==> src/rtl/alarm_pkg.sv <==
// Shared encodings, frame codes and parameter defaults for the flood alarm scheduler.
package alarm_pkg;

  localparam int unsigned TICK_DIV_DEF      = 500;
  localparam int unsigned CONFIRM_TICKS_DEF = 3;
  localparam int unsigned MUTE_TICKS_DEF    = 8;

  localparam int unsigned LEVEL_W = 3;
  localparam int unsigned STATE_W = 3;
  localparam int unsigned FRAME_W = 4;
  localparam int unsigned SPEED_W = 2;

  typedef enum logic [STATE_W-1:0] {
    ST_NORMAL    = 3'd0,
    ST_WARN      = 3'd1,
    ST_DANGER    = 3'd2,
    ST_FLOOD     = 3'd3,
    ST_EMERGENCY = 3'd4
  } alarm_state_e;

  localparam logic [FRAME_W-1:0] FRAME_FLOOD_BLANK = 4'd6;
  localparam logic [FRAME_W-1:0] FRAME_FLOOD_FULL  = 4'd7;
  localparam logic [FRAME_W-1:0] FRAME_EMERG_A     = 4'd8;
  localparam logic [FRAME_W-1:0] FRAME_EMERG_B     = 4'd9;

  // Highest level skips the stability filter.
  localparam logic [LEVEL_W-1:0] LEVEL_BYPASS = 3'd7;

  // Alarm class for an accepted water level.
  function automatic alarm_state_e level_to_state(input logic [LEVEL_W-1:0] lvl);
    alarm_state_e st;
    case (lvl)
      3'd0:             st = ST_NORMAL;
      3'd1, 3'd2, 3'd3: st = ST_WARN;
      3'd4, 3'd5:       st = ST_DANGER;
      3'd6:             st = ST_FLOOD;
      default:          st = ST_EMERGENCY;
    endcase
    return st;
  endfunction

  // Length in ticks of the current blink/beep phase.
  function automatic logic [2:0] phase_len(input alarm_state_e st, input logic ph,
                                           input logic [SPEED_W-1:0] spd);
    logic [2:0] len;
    case (st)
      ST_WARN:      len = ph ? 3'd3 : 3'd1;
      ST_DANGER:    len = 3'd1;
      ST_FLOOD:     len = 3'd2;
      ST_EMERGENCY: len = (spd == 2'd0) ? 3'd4 : ((spd == 2'd1) ? 3'd2 : 3'd1);
      default:      len = 3'd1;
    endcase
    return len;
  endfunction

endpackage

==> src/rtl/alarm_scheduler_tick_gen.sv <==
// Free-running divider: one-clk tick each time the counter wraps.
module tick_gen
  import alarm_pkg::*;
#(
  parameter int unsigned TICK_DIV = TICK_DIV_DEF
) (
  input  logic clk,
  input  logic rst,
  output logic tick_c
);

  localparam int unsigned CNT_W = (TICK_DIV > 1) ? $clog2(TICK_DIV) : 1;

  logic [CNT_W-1:0] cnt;

  assign tick_c = (cnt == CNT_W'(TICK_DIV - 1));

  // Divider counter, 0..TICK_DIV-1.
  always_ff @(posedge clk or negedge rst) begin
    if (!rst) begin
      cnt <= '0;
    end else if (tick_c) begin
      cnt <= '0;
    end else begin
      cnt <= cnt + CNT_W'(1);
    end
  end

endmodule

==> src/rtl/alarm_scheduler.sv <==
// Water-level alarm: level filter, alarm FSM, beep/blink patterns, mute and speed control.
module alarm_scheduler
  import alarm_pkg::*;
#(
  parameter int unsigned TICK_DIV      = TICK_DIV_DEF,
  parameter int unsigned CONFIRM_TICKS = CONFIRM_TICKS_DEF,
  parameter int unsigned MUTE_TICKS    = MUTE_TICKS_DEF
) (
  input  logic               clk,
  input  logic               rst,
  input  logic [LEVEL_W-1:0] level,
  input  logic               mute_pulse,
  input  logic               speed_pulse,
  output logic [STATE_W-1:0] alarm_state,
  output logic [FRAME_W-1:0] frame_sel,
  output logic               beep,
  output logic               muted,
  output logic [SPEED_W-1:0] speed
);

  localparam int unsigned CONF_W = $clog2(CONFIRM_TICKS + 1);
  localparam int unsigned MUTE_W = $clog2(MUTE_TICKS + 1);
  localparam int unsigned PAT_W  = 3;

  logic tick_c;

  tick_gen #(.TICK_DIV(TICK_DIV)) u_tick_gen (
    .clk    (clk),
    .rst    (rst),
    .tick_c (tick_c)
  );

  logic [LEVEL_W-1:0] cand;
  logic [LEVEL_W-1:0] acc_level;
  logic [CONF_W-1:0]  stable_cnt;

  // Level filter: a new level must hold for CONFIRM_TICKS ticks; top level is taken at once.
  always_ff @(posedge clk or negedge rst) begin
    if (!rst) begin
      cand       <= '0;
      acc_level  <= '0;
      stable_cnt <= '0;
    end else begin
      if (level == LEVEL_BYPASS) begin
        acc_level <= level;
      end else if (stable_cnt == CONF_W'(CONFIRM_TICKS)) begin
        acc_level <= cand;
      end
      if (level != cand) begin
        cand       <= level;
        stable_cnt <= '0;
      end else if (tick_c && (stable_cnt != CONF_W'(CONFIRM_TICKS))) begin
        stable_cnt <= stable_cnt + CONF_W'(1);
      end
    end
  end

  alarm_state_e       state, state_nxt;
  logic [PAT_W-1:0]   pat_cnt, pat_cnt_nxt;
  logic               phase, phase_nxt;
  logic [MUTE_W-1:0]  mute_cnt, mute_cnt_nxt;
  logic               muted_nxt;
  logic [SPEED_W-1:0] speed_nxt;
  logic               beep_nxt;
  logic [FRAME_W-1:0] frame_nxt;
  logic [2:0]         plen_c;
  logic               mute_ok_c;

  // Next state, pattern phase, mute window, speed and output decode.
  always_comb begin
    state_nxt    = level_to_state(acc_level);
    pat_cnt_nxt  = pat_cnt;
    phase_nxt    = phase;
    mute_cnt_nxt = mute_cnt;
    muted_nxt    = muted;
    speed_nxt    = speed;
    beep_nxt     = 1'b0;
    frame_nxt    = FRAME_W'(acc_level);
    plen_c       = phase_len(state, phase, speed);
    mute_ok_c    = ((state == ST_WARN) || (state == ST_DANGER)) &&
                   ((state_nxt == ST_WARN) || (state_nxt == ST_DANGER));

    if (speed_pulse) begin
      speed_nxt = (speed == 2'd2) ? 2'd0 : speed + 2'd1;
    end

    // Every alarm change restarts its pattern in the on / first-frame phase.
    if (state_nxt != state) begin
      pat_cnt_nxt = '0;
      phase_nxt   = 1'b0;
    end else if (tick_c) begin
      if (pat_cnt >= plen_c - 3'd1) begin
        pat_cnt_nxt = '0;
        phase_nxt   = ~phase;
      end else begin
        pat_cnt_nxt = pat_cnt + 3'd1;
      end
    end

    // Escalation or return to NORMAL wins over a coincident mute request.
    if ((state_nxt != state) && ((state_nxt > state) || (state_nxt == ST_NORMAL))) begin
      mute_cnt_nxt = '0;
      muted_nxt    = 1'b0;
    end else if (mute_pulse && mute_ok_c) begin
      mute_cnt_nxt = MUTE_W'(MUTE_TICKS);
      muted_nxt    = 1'b1;
    end else if (tick_c && muted) begin
      mute_cnt_nxt = mute_cnt - MUTE_W'(1);
      muted_nxt    = (mute_cnt != MUTE_W'(1));
    end

    case (state_nxt)
      ST_WARN, ST_DANGER: beep_nxt = ~phase_nxt;
      ST_FLOOD: begin
        beep_nxt  = 1'b1;
        frame_nxt = phase_nxt ? FRAME_FLOOD_FULL : FRAME_FLOOD_BLANK;
      end
      ST_EMERGENCY: begin
        beep_nxt  = 1'b1;
        frame_nxt = phase_nxt ? FRAME_EMERG_B : FRAME_EMERG_A;
      end
      default: beep_nxt = 1'b0;
    endcase

    if (muted_nxt) begin
      beep_nxt = 1'b0;
    end
  end

  // State and registered outputs.
  always_ff @(posedge clk or negedge rst) begin
    if (!rst) begin
      state     <= ST_NORMAL;
      pat_cnt   <= '0;
      phase     <= 1'b0;
      mute_cnt  <= '0;
      muted     <= 1'b0;
      speed     <= '0;
      beep      <= 1'b0;
      frame_sel <= '0;
    end else begin
      state     <= state_nxt;
      pat_cnt   <= pat_cnt_nxt;
      phase     <= phase_nxt;
      mute_cnt  <= mute_cnt_nxt;
      muted     <= muted_nxt;
      speed     <= speed_nxt;
      beep      <= beep_nxt;
      frame_sel <= frame_nxt;
    end
  end

  assign alarm_state = state;

endmodule

==> config.mk <==
export PLATFORM = ihp-sg13g2
export DESIGN_NAME = alarm_scheduler
export DESIGN_NICKNAME = d
export VERILOG_FILES = /design/src/rtl/alarm_pkg.sv /design/src/rtl/alarm_scheduler_tick_gen.sv /design/src/rtl/alarm_scheduler.sv
export SDC_FILE = /design/constraint.sdc
export NUM_CORES = 1
export LEC_CHECK = 0
export BUFFER_PORTS_ARGS = -buffer_cell sg13g2_buf_4
export CORE_UTILIZATION = 50
export DETAILED_ROUTE_END_ITERATION = 10
export GPL_ROUTABILITY_DRIVEN = 0
export PLACE_DENSITY = 0.76
export SETUP_SLACK_MARGIN = 0.2
export SYNTH_ARGS = -nofsm -noshare
export SYNTH_HDL_FRONTEND = slang
export SYNTH_SLANG_ARGS = --single-unit
==> constraint.sdc <==
create_clock -name clk -period 1.8 [get_ports clk]
set_input_delay 0.27 -clock clk [delete_from_list [all_inputs] [get_ports clk]]
set_output_delay 0.27 -clock clk [all_outputs]
set_load 0.01 [all_outputs]
==> qor.yml, run 1 <==
cells_and_area:
  regArea_um2: 1620
  multi_input_area_um2: 1230
  n_antenna_cell: 0
  area_delta_synth_final_pct: 14.2
  fillerInstances: 312
  final_cell_mix: "33 x dfrbpq_1, 26 x buf_4, 23 x nor2_1"
  final_nets: 216
  layout_commonest_cell: "dfrbpq_1"
  layout-drive-gt1-share: 0.131
sta:
  max_slew.worst_pin.slew_ps: 325
  hold_viol_final: 0
  fmax_ghz: 0.690
  min_period_ps: 1450
  timing.final.crit_share: 0.805
  drv_fanout: 0
  setup_tns_ps: 0
  finClkSkew_ps: 4.34
  drv_slew: 0
  setup_viol_count_final: 0
  max_slew_margin: 0.870
  rsz0062_at_grt: "no"
floorplan:
  taps: 0
  initial_core_util: 0.514
  die_x_um: 112
  fp.dieH_um: 112
  die_area_um2: 12600
  num_rows: 20
  design.core.area_um2: 5810
  io_pins: 18
power_and_ir_drop:
  vdd_ir_drop_max_mv: 1.94
  power_density_nw_per_um2: 430
  p_leak_uw: 0.167
  total_power_uw: 1470
status:
  status: "complete, no violations"
clocking:
  htreeDepth: 3
  cts.reportedPaths.clkPinSlew_ps: 40
  clk_path_buf_depth: 2
  cts_made_buffers: 9
  cts_tree: "done"
  clock_sinks: 33
  cts-resized-gates: 0
  clock_latency_ps: 220
  cts_root_buf: "buf_4"
  hold_buffers: 0
  cts_setup_buffers: 0
logic_synthesis:
  yosysSeqAreaShare: 0.541
  synthesis.area_um2: 2990
  synth_area_leaders: "dfrbpq_1 54%, xnor2_1 5.8%, nor2_1 5.6%"
  ys_warn_count: 1
  synth_top_area_share: 0.541
  netlist_instances: 180
  yosysTopAreaCell: "dfrbpq_1"
  synth.distinct_cells: 22
  synth_fp_nets: 187
  ys_ff_latch: 33
  syn_avg_cell_area_um2: 16.6
route:
  wl_um: 4570
  dr_total_vias: 1274
  drt_iter0_markers: 84
  drt_pre_antenna_iters: 4
  viasPerCell: 5.95
  postRouteAntennaNets: 0
  drc: 0
  wire_per_inst_um: 21.3
worst_setup_path:
  cp_num_buf_inv: 1
  max_stage_delay_ps: 330
  critPathCaptureType: "flip-flop"
  path_cells: "nand4_1 > nor4_2 > buf_1 > o21ai_1 > xnor2_1 > a221oi_1"
  cp-start-kind: "flip-flop"
  rr_startpoint: "u_tick_gen.cnt[6]"
  crit_fanout: 7
  cp.arrival_ps: 1520
  crit_required_ps: 1880
  path_class: "reg -> reg"
  cpLargestDelayFamily: "simple AND/OR/NAND/NOR gates"
  cp_slowest_cell: "nor4_2"
  critPathLaunch: "u_tick_gen.cnt[6]"
global_route:
  grt_max_degree: 9
  gr-total-overflow: 0
  grt_use_total: 0.0566
  antenna_found_initial: 0
  grt_pass1_wl_um: 7880
  grt_pass1_vias: 1353
place:
  place.port_buffers: 17
  dp_hpwl_um: 3420
flow_run:
  maxCapViolations: 0
min_path:
  holdCritPathClass: "in -> reg"
  hold_start: "level[2]"
-- final timing paths --
kind / end / slack (ps) / cells past startpoint
max: beep / 350 / 6
min: cand[2] / 150 / 1
max reg2reg: beep / 350 / 6
min reg2reg: frame_sel[1] / 290 / 2
max in group asynchronous: phase / 1080 / 3
min in group asynchronous: cand[2] / 260 / 1
-- Yosys cell counts --
cell type	n
nor3_1	3
a21o_1	1
inv_1	11
or2_1	2
nand3b_1	3
nand3_1	13
buf_1	11
nor4_2	1
nor2_1	23
nand4_1	2
a22oi_1	3
dfrbpq_1	33
nor4_1	4
xor2_1	7
nand2_1	11
a221oi_1	2
o21ai_1	9
a21oi_1	10
xnor2_1	12
nand2b_1	10
and2_1	5
nor2b_1	4
-- per-layer routing --
layer	up-vias	global-route usage	routed length (um)
Metal3	22	0.0800	1870
Metal4	0	0.00116	79
Metal1	683	-	-
Metal5	-	0	0
Metal2	569	0.155	2620
-- through the flow --
step	instance area, um^2	hold WS (ps)	setup slack [ps]	util	instances
floorplan	2990	268	625	-	180
global placement	3240	277	496	0.558	198
detailed placement	3240	281	368	0.558	198
CTS	3410	140	354	0.588	214
global route	3410	123	224	0.588	214
finish	3410	146	352	0.588	214
-- power by group --
group          switching (uW)  internal [uW]
registers                15.4            989
clock network             182            195
logic                    42.3           44.8
total                     240           1230
-- flip-flops by register name, summed over array words and instances, names as in the netlist --
signal / count
cand: 3
speed: 2
pat_cnt: 2
muted: 1
mute_cnt: 4
beep: 1
frame_sel: 3
u_tick_gen.cnt: 9
alarm_state: 2
acc_level: 3
stable_cnt: 2
phase: 1
-- kinds of logic (layout without fill, tap and decap cells) --
logic type | after synthesis | in the layout | share of synthesized area
buffers and inverters | 22 | 56 | 0.0468
DFF | 33 | 33 | 0.541
AOI/OAI and AO/OA | 25 | 25 | 0.0826
and+or+nand+nor | 81 | 81 | 0.237
xor gates and xnor gates | 19 | 19 | 0.0923
-- final cells by class --
type,count,area share
multi-input combinational,125,0.361
timing repair buffer,29,0.0984
clock inverter,7,0.0112
inverter,11,0.0176
clock buffer,9,0.0383
sequential,33,0.474
(Power assumes the default switching activity.)
==> run 2, diff against run 1 <==
--- a/config.mk
+++ b/config.mk
@@ -9,7 +9,7 @@
 export CORE_UTILIZATION = 50
 export DETAILED_ROUTE_END_ITERATION = 10
 export GPL_ROUTABILITY_DRIVEN = 0
-export PLACE_DENSITY = 0.76
+export PLACE_DENSITY = 0.79
 export SETUP_SLACK_MARGIN = 0.2
 export SYNTH_ARGS = -nofsm -noshare
 export SYNTH_HDL_FRONTEND = slang
==> constraint.sdc (replaced) <==
create_clock -name clk -period 1.3 [get_ports clk]
set_input_delay 0.195 -clock clk [delete_from_list [all_inputs] [get_ports clk]]
set_output_delay 0.195 -clock clk [all_outputs]
set_load 0.01 [all_outputs]
==> run 2 against run 1 <==
- maximum frequency rose by 17%
- critical endpoint unchanged
- sequential share of layout area shrank 3.9 points
- first-iteration DRC count up 49%
- core utilization increased by 6.1 points
- critical path depth rose by 1
==> qor.yml, run 2 (synthesis results as in run 1) <==
status:
  status: "complete, no violations"
place:
  placed_cell_area_um2: 3270
  place.port_buffers: 17
  dp_hpwl_um: 3680
  dpl.cell_count: 199
  place_ws_ps: 83.1
sta:
  setup_tns_ps: 0
  rsz0062_at_grt: "yes"
  max_slew.worst_pin.slew_ps: 229
  setup_ws_ps: 64.4
  min_period_ps: 1240
  timing.final.crit_share: 0.950
  fmax_ghz: 0.809
  drv_slew: 0
  setup_viol_count_final: 0
  drv_fanout: 0
  finClkSkew_ps: 4.64
  hold_viol_final: 0
  max_slew_margin: 0.909
floorplan:
  num_rows: 20
  taps: 0
  initial_core_util: 0.514
  fp.dieH_um: 112
  io_pins: 18
  die_x_um: 112
  die_area_um2: 12600
  design.core.area_um2: 5810
route:
  viasPerCell: 5.96
  drt_iter0_markers: 125
  dr_total_vias: 1465
  wl_um: 5690
  wire_per_inst_um: 23.1
  drt_pre_antenna_iters: 4
  postRouteAntennaNets: 0
  drc: 0
global_route:
  grt_max_degree: 9
  grt_pass1_vias: 1422
  antenna_found_initial: 0
  grt_use_total: 0.0625
  gr-total-overflow: 0
  grt_pass1_wl_um: 8520
clocking:
  htreeDepth: 3
  clk_path_buf_depth: 2
  cts_made_buffers: 9
  clock_sinks: 33
  cts.reportedPaths.clkPinSlew_ps: 40
  clock_latency_ps: 220
  cts_tree: "done"
  hold_buffers: 0
  cts_root_buf: "buf_4"
power_and_ir_drop:
  p_leak_uw: 0.153
  power_density_nw_per_um2: 554
  vdd_ir_drop_max_mv: 6.80
cells_and_area:
  fin_area_um2: 3770
  final_nets: 248
  max_flop_register: "u_tick_gen.cnt"
  largestRegisters: "u_tick_gen.cnt x9, mute_cnt x4"
  final_cell_mix: "35 x buf_1, 26 x buf_4, 21 x dfrbpq_1"
  n_antenna_cell: 0
  fillerInstances: 280
  layout-drive-gt1-share: 0.244
  area_delta_synth_final_pct: 26.1
  multi_input_area_um2: 1300
  regArea_um2: 1640
  largest_reg_flops: 9
  instances_no_fill: 246
  layout_commonest_cell: "buf_1"
flow_run:
  maxCapViolations: 0
worst_setup_path:
  cp_slowest_cell: "dfrbpq_2"
  cp.arrival_ps: 1300
  cp-start-kind: "flip-flop"
  critPathCaptureType: "flip-flop"
  path_class: "reg -> reg"
  crit_top_cell: "o21ai_1"
  max_stage_delay_ps: 210
  crit_fanout: 4
  path_cells: "buf_1 > nand3b_1 > o21ai_1 > a22oi_1 > o21ai_1 > xnor2_1 > a221oi_1"
  crit_required_ps: 1370
min_path:
  holdCritPathClass: "in -> reg"
-- run 2: per-stage QoR --
stage	utilization	power [uW]	hold slack (ps)
global placement	0.564	1530	289
CTS	0.617	2060	62.8
finish	0.649	2090	70.1
floorplan	-	1470	268
detailed placement	0.564	1540	295
global route	0.649	2160	43.9
-- run 2: layer usage --
| layer | part of all wire | vias up | GRT usage | wire (um) |
|---|---|---|---|---|
| Metal4 | 0.090 | 0 | 0.00655 | 512 |
| Metal3 | 0.37 | 75 | 0.0858 | 2110 |
| Metal2 | 0.54 | 646 | 0.170 | 3060 |
| Metal5 | 0 | - | 0 | 0 |
| Metal1 | - | 744 | - | - |
-- run 2: area by class of cell --
class                   count  share of cell area
flip-flops and latches     33               0.435
repair buffers             61               0.158
multi-input cells         125               0.346
clock inverters             7              0.0101
clock buffers               9              0.0347
inverters                  11              0.0159
-- run 2: power by group --
part	switching [uW]	internal [uW]
clock	253	269
sequential	20.7	1380
combinational	80.4	86.1
-- run 2: timing repair --
| action | CTS | global route |
|---|---|---|
| gates resized for setup | 8 | 19 |
| pin swaps | 14 | 18 |
| setup endpoints to repair | 10 | 14 |
| setup buffers | 16 | 15 |
-- run 2: path summary, 6_finish.rpt --
kind	start	to	slack (ps)	cells past startpoint
setup reg to reg	frame_sel[3]	beep	60	7
setup / recovery	frame_sel[3]	beep	60	7
hold reg to reg	u_tick_gen.cnt[1]	u_tick_gen.cnt[1]	300	1
hold / removal	level[1]	cand[1]	70	1
min in group asynchronous	rst	mute_cnt[1]	180	1
max in group asynchronous	rst	beep	850	2
-- run 2: critical path, delay by kind of cell, from the launching register on --
kind	cells	cell delay, ps
AO/OA/AOI/OAI	4	530
AND/OR/NAND/NOR	1	120
flip-flops	1	210
buffers and inverters	1	80
XOR/XNOR	1	140
==> run 3, diff against run 2 <==
--- a/config.mk
+++ b/config.mk
@@ -5,11 +5,14 @@
 export SDC_FILE = /design/constraint.sdc
 export NUM_CORES = 1
 export LEC_CHECK = 0
+export ABC_AREA = 1
 export BUFFER_PORTS_ARGS = -buffer_cell sg13g2_buf_4
-export CORE_UTILIZATION = 50
+export CELL_PAD_IN_SITES_DETAIL_PLACEMENT = 1
+export CELL_PAD_IN_SITES_GLOBAL_PLACEMENT = 2
+export CORE_UTILIZATION = 34
 export DETAILED_ROUTE_END_ITERATION = 10
 export GPL_ROUTABILITY_DRIVEN = 0
-export PLACE_DENSITY = 0.79
+export PLACE_DENSITY = 0.8
 export SETUP_SLACK_MARGIN = 0.2
 export SYNTH_ARGS = -nofsm -noshare
 export SYNTH_HDL_FRONTEND = slang
==> run 3 against run 2 <==
- core utilization shrank 18 points
- die area grew 32%
- flip-flop and latch count is the same
- area after synthesis grew 0.67%
- cell count grew 17%
- first-iteration DRC count shrank 60%
- non-clock buffer count grew 21
- clock power grew 2%
- wire length grew 16%
- global-route usage shrank 0.76 points
- critical path type unchanged
- critical endpoint is now frame_sel[0]
- highest routed layer unchanged
==> qor.yml, run 3 <==
status:
  status: "complete, no violations"
sta:
  hold_viol_final: 0
  max_slew_margin: 0.890
  finClkSkew_ps: 6.66
  fmax_ghz: 0.794
  worst_hold_slack_ps: 74.2
  timing.final.crit_share: 0.968
  max_slew.worst_pin.slew_ps: 275
  drv_slew: 0
  min_period_ps: 1260
  drv_fanout: 0
  setup_viol_count_final: 0
  rsz0062_at_grt: "yes"
power_and_ir_drop:
  p_leak_uw: 0.269
  combPwrFrac: 0.087
  p_int_uw: 1760
  p_sw_uw: 390
  vdd_ir_drop_max_mv: 8.14
  switching_share: 0.182
  p_seq_frac: 0.665
  power_density_nw_per_um2: 536
  pwr-share-clk: 0.248
logic_synthesis:
  yosysTopAreaCell: "dfrbpq_1"
  synth_area_leaders: "dfrbpq_1 54%, nor2_1 6.5%, nand2_1 6.3%"
  yosysSeqAreaShare: 0.538
  synth.top_cells.by_count: "33 x dfrbpq_1, 27 x nor2_1, 26 x nand2_1"
  netlist_instances: 194
  ys.flop_type: "dfrbpq_1"
  ys_ff_latch: 33
  syn_avg_cell_area_um2: 15.5
  synthMostInstantiatedCell: "dfrbpq_1"
  ys_warn_count: 1
  synth.distinct_cells: 25
  synth_fp_nets: 201
  synthesis.area_um2: 3010
  synth_top_area_share: 0.538
global_route:
  grt_pass1_wl_um: 9860
  antenna_found_initial: 0
  grt_pass1_vias: 1664
  gr-total-overflow: 0
  grt_use_total: 0.0549
  grt_max_degree: 9
clocking:
  cts_root_buf: "buf_4"
  clock_sinks: 33
  clk_path_buf_depth: 2
  cts.reportedPaths.clkPinSlew_ps: 40
  htreeDepth: 3
  clock_latency_ps: 220
  cts_made_buffers: 9
  cts_tree: "done"
floorplan:
  fp.dieH_um: 129
  initial_core_util: 0.354
  io_pins: 18
  die_x_um: 129
  taps: 0
  die_area_um2: 16700
  design.core.area_um2: 8490
  num_rows: 24
worst_setup_path:
  cp-start-kind: "flip-flop"
  crit_required_ps: 1410
  cp.arrival_ps: 1370
  path_class: "reg -> reg"
  crit_fanout: 4
  rr_worst_depth: 14
  critPathCaptureType: "flip-flop"
cells_and_area:
  area_delta_synth_final_pct: 33.4
  multi_input_area_um2: 1310
  max_flop_register: "u_tick_gen.cnt"
  final_cell_mix: "51 x buf_1, 27 x buf_4, 26 x inv_1, 26 x dfrbpq_1"
  largestRegisters: "u_tick_gen.cnt x9, mute_cnt x4"
  largest_reg_flops: 9
  n_antenna_cell: 0
  instances_no_fill: 287
  final_nets: 289
  layout-drive-gt1-share: 0.282
  layout_commonest_cell: "buf_1"
  fillerInstances: 632
  regArea_um2: 1630
route:
  wl_metal4_um: 146
  metal2_length_um: 3860
  drc: 0
  drt_iter0_markers: 50
  wl_um: 6580
  wire_per_inst_um: 22.9
  dr_total_vias: 1551
  postRouteAntennaNets: 0
  wl_metal3_um: 2580
  viasPerCell: 5.40
  drt_pre_antenna_iters: 4
min_path:
  hold_depth: 1
  holdCritPathClass: "in -> reg"
flow_run:
  maxCapViolations: 0
place:
  dp_hpwl_um: 4030
  place.port_buffers: 17
  dpl.cell_count: 215
==> run 3: changes by cell type after synthesis, sizes merged, moves of 3 or more <==
cell    before  now
nand2       11   32
inv         11   24
nor3         3   14
nand2b      10    3
buf         11    5
xnor2       12    6
nor2        23   28
xor2         7    2
nand3b       3    0
==> run 3: kinds of logic (layout without fill, tap and decap cells) <==
logic type,Yosys count,after routing,synth area share
AND/OR/NAND/NOR,105,105,0.304
flip-flops,33,33,0.538
buffers and inverters,29,122,0.0567
AO/OA/AOI/OAI,18,18,0.0567
XOR/XNOR,8,8,0.0386
multiplexers,1,1,0.00604
==> run 3: cell type report <==
| class | count | area share |
|---|---|---|
| repair buffers | 82 | 0.190 |
| clock buffers | 9 | 0.0326 |
| inverters | 24 | 0.0348 |
| multi-input cells | 132 | 0.327 |
| clock inverters | 7 | 0.00950 |
| flip-flops and latches | 33 | 0.406 |
==> run 3: power groups by stage <==
stage | Combinational [uW] | Sequential [uW] | Clock, uW
after floorplan | 95.6 | 1440 | 0
after global placement | 185 | 1440 | 0
after detailed placement | 187 | 1440 | 0
after CTS | 190 | 1430 | 539
after global routing | 207 | 1430 | 583
final | 187 | 1430 | 532
==> run 3: timing repair <==
| item | 4_1_cts | 5_1_grt |
|---|---|---|
| setup buffers | 40 | 16 |
| resized for setup | 12 | 30 |
| setup endpoints to repair | 12 | 15 |
| pin swaps | 9 | 20 |
| hold buffers | 0 | 0 |
==> run 3: worst paths after layout <==
| check | slack, ps | from | to |
|---|---|---|---|
| hold reg to reg | 300 | pat_cnt[1] | pat_cnt[1] |
| max in group asynchronous | 820 | rst | mute_cnt[1] |
| min in group asynchronous | 180 | rst | alarm_state[0] |
| setup / recovery | 40 | acc_level[1] | frame_sel[0] |
| hold / removal | 70 | level[1] | cand[1] |
| setup reg to reg | 40 | acc_level[1] | frame_sel[0] |
==> run 3: stage by stage <==
stage / setup TNS (ps) / power (uW) / util / cell area, um^2 / worst slack (ps)
floorplan: 0 / 1540 / - / 3010 / 274
global placement: 0 / 1630 / 0.387 / 3280 / 63.5
detailed placement: 0 / 1630 / 0.387 / 3280 / 64.6
CTS: 0 / 2160 / 0.447 / 3790 / 166
global route: -20.4 / 2220 / 0.472 / 4010 / -15.6
finish: 0 / 2150 / 0.472 / 4010 / 41.2
==> run 3: worst max-delay path, cell delays in order (launching register included) <==
cell,delay [ps]
dfrbpq_2,220
nand2_2,80
buf_1,80
buf_1,70
buf_2,80
buf_2,70
buf_2,80
buf_1,60
buf_1,60
buf_2,70
buf_1,60
buf_2,70
buf_2,80
nand2_2,30
nand2_2,30
==> run 3: per-layer routing <==
| metal | up-vias | part of all wire | track usage |
|---|---|---|---|
| Metal3 | 20 | 0.39 | 0.0867 |
| Metal4 | 0 | 0.022 | 0 |
| Metal5 | - | 0 | 0 |
| Metal2 | 691 | 0.59 | 0.139 |
| Metal1 | 840 | - | - |
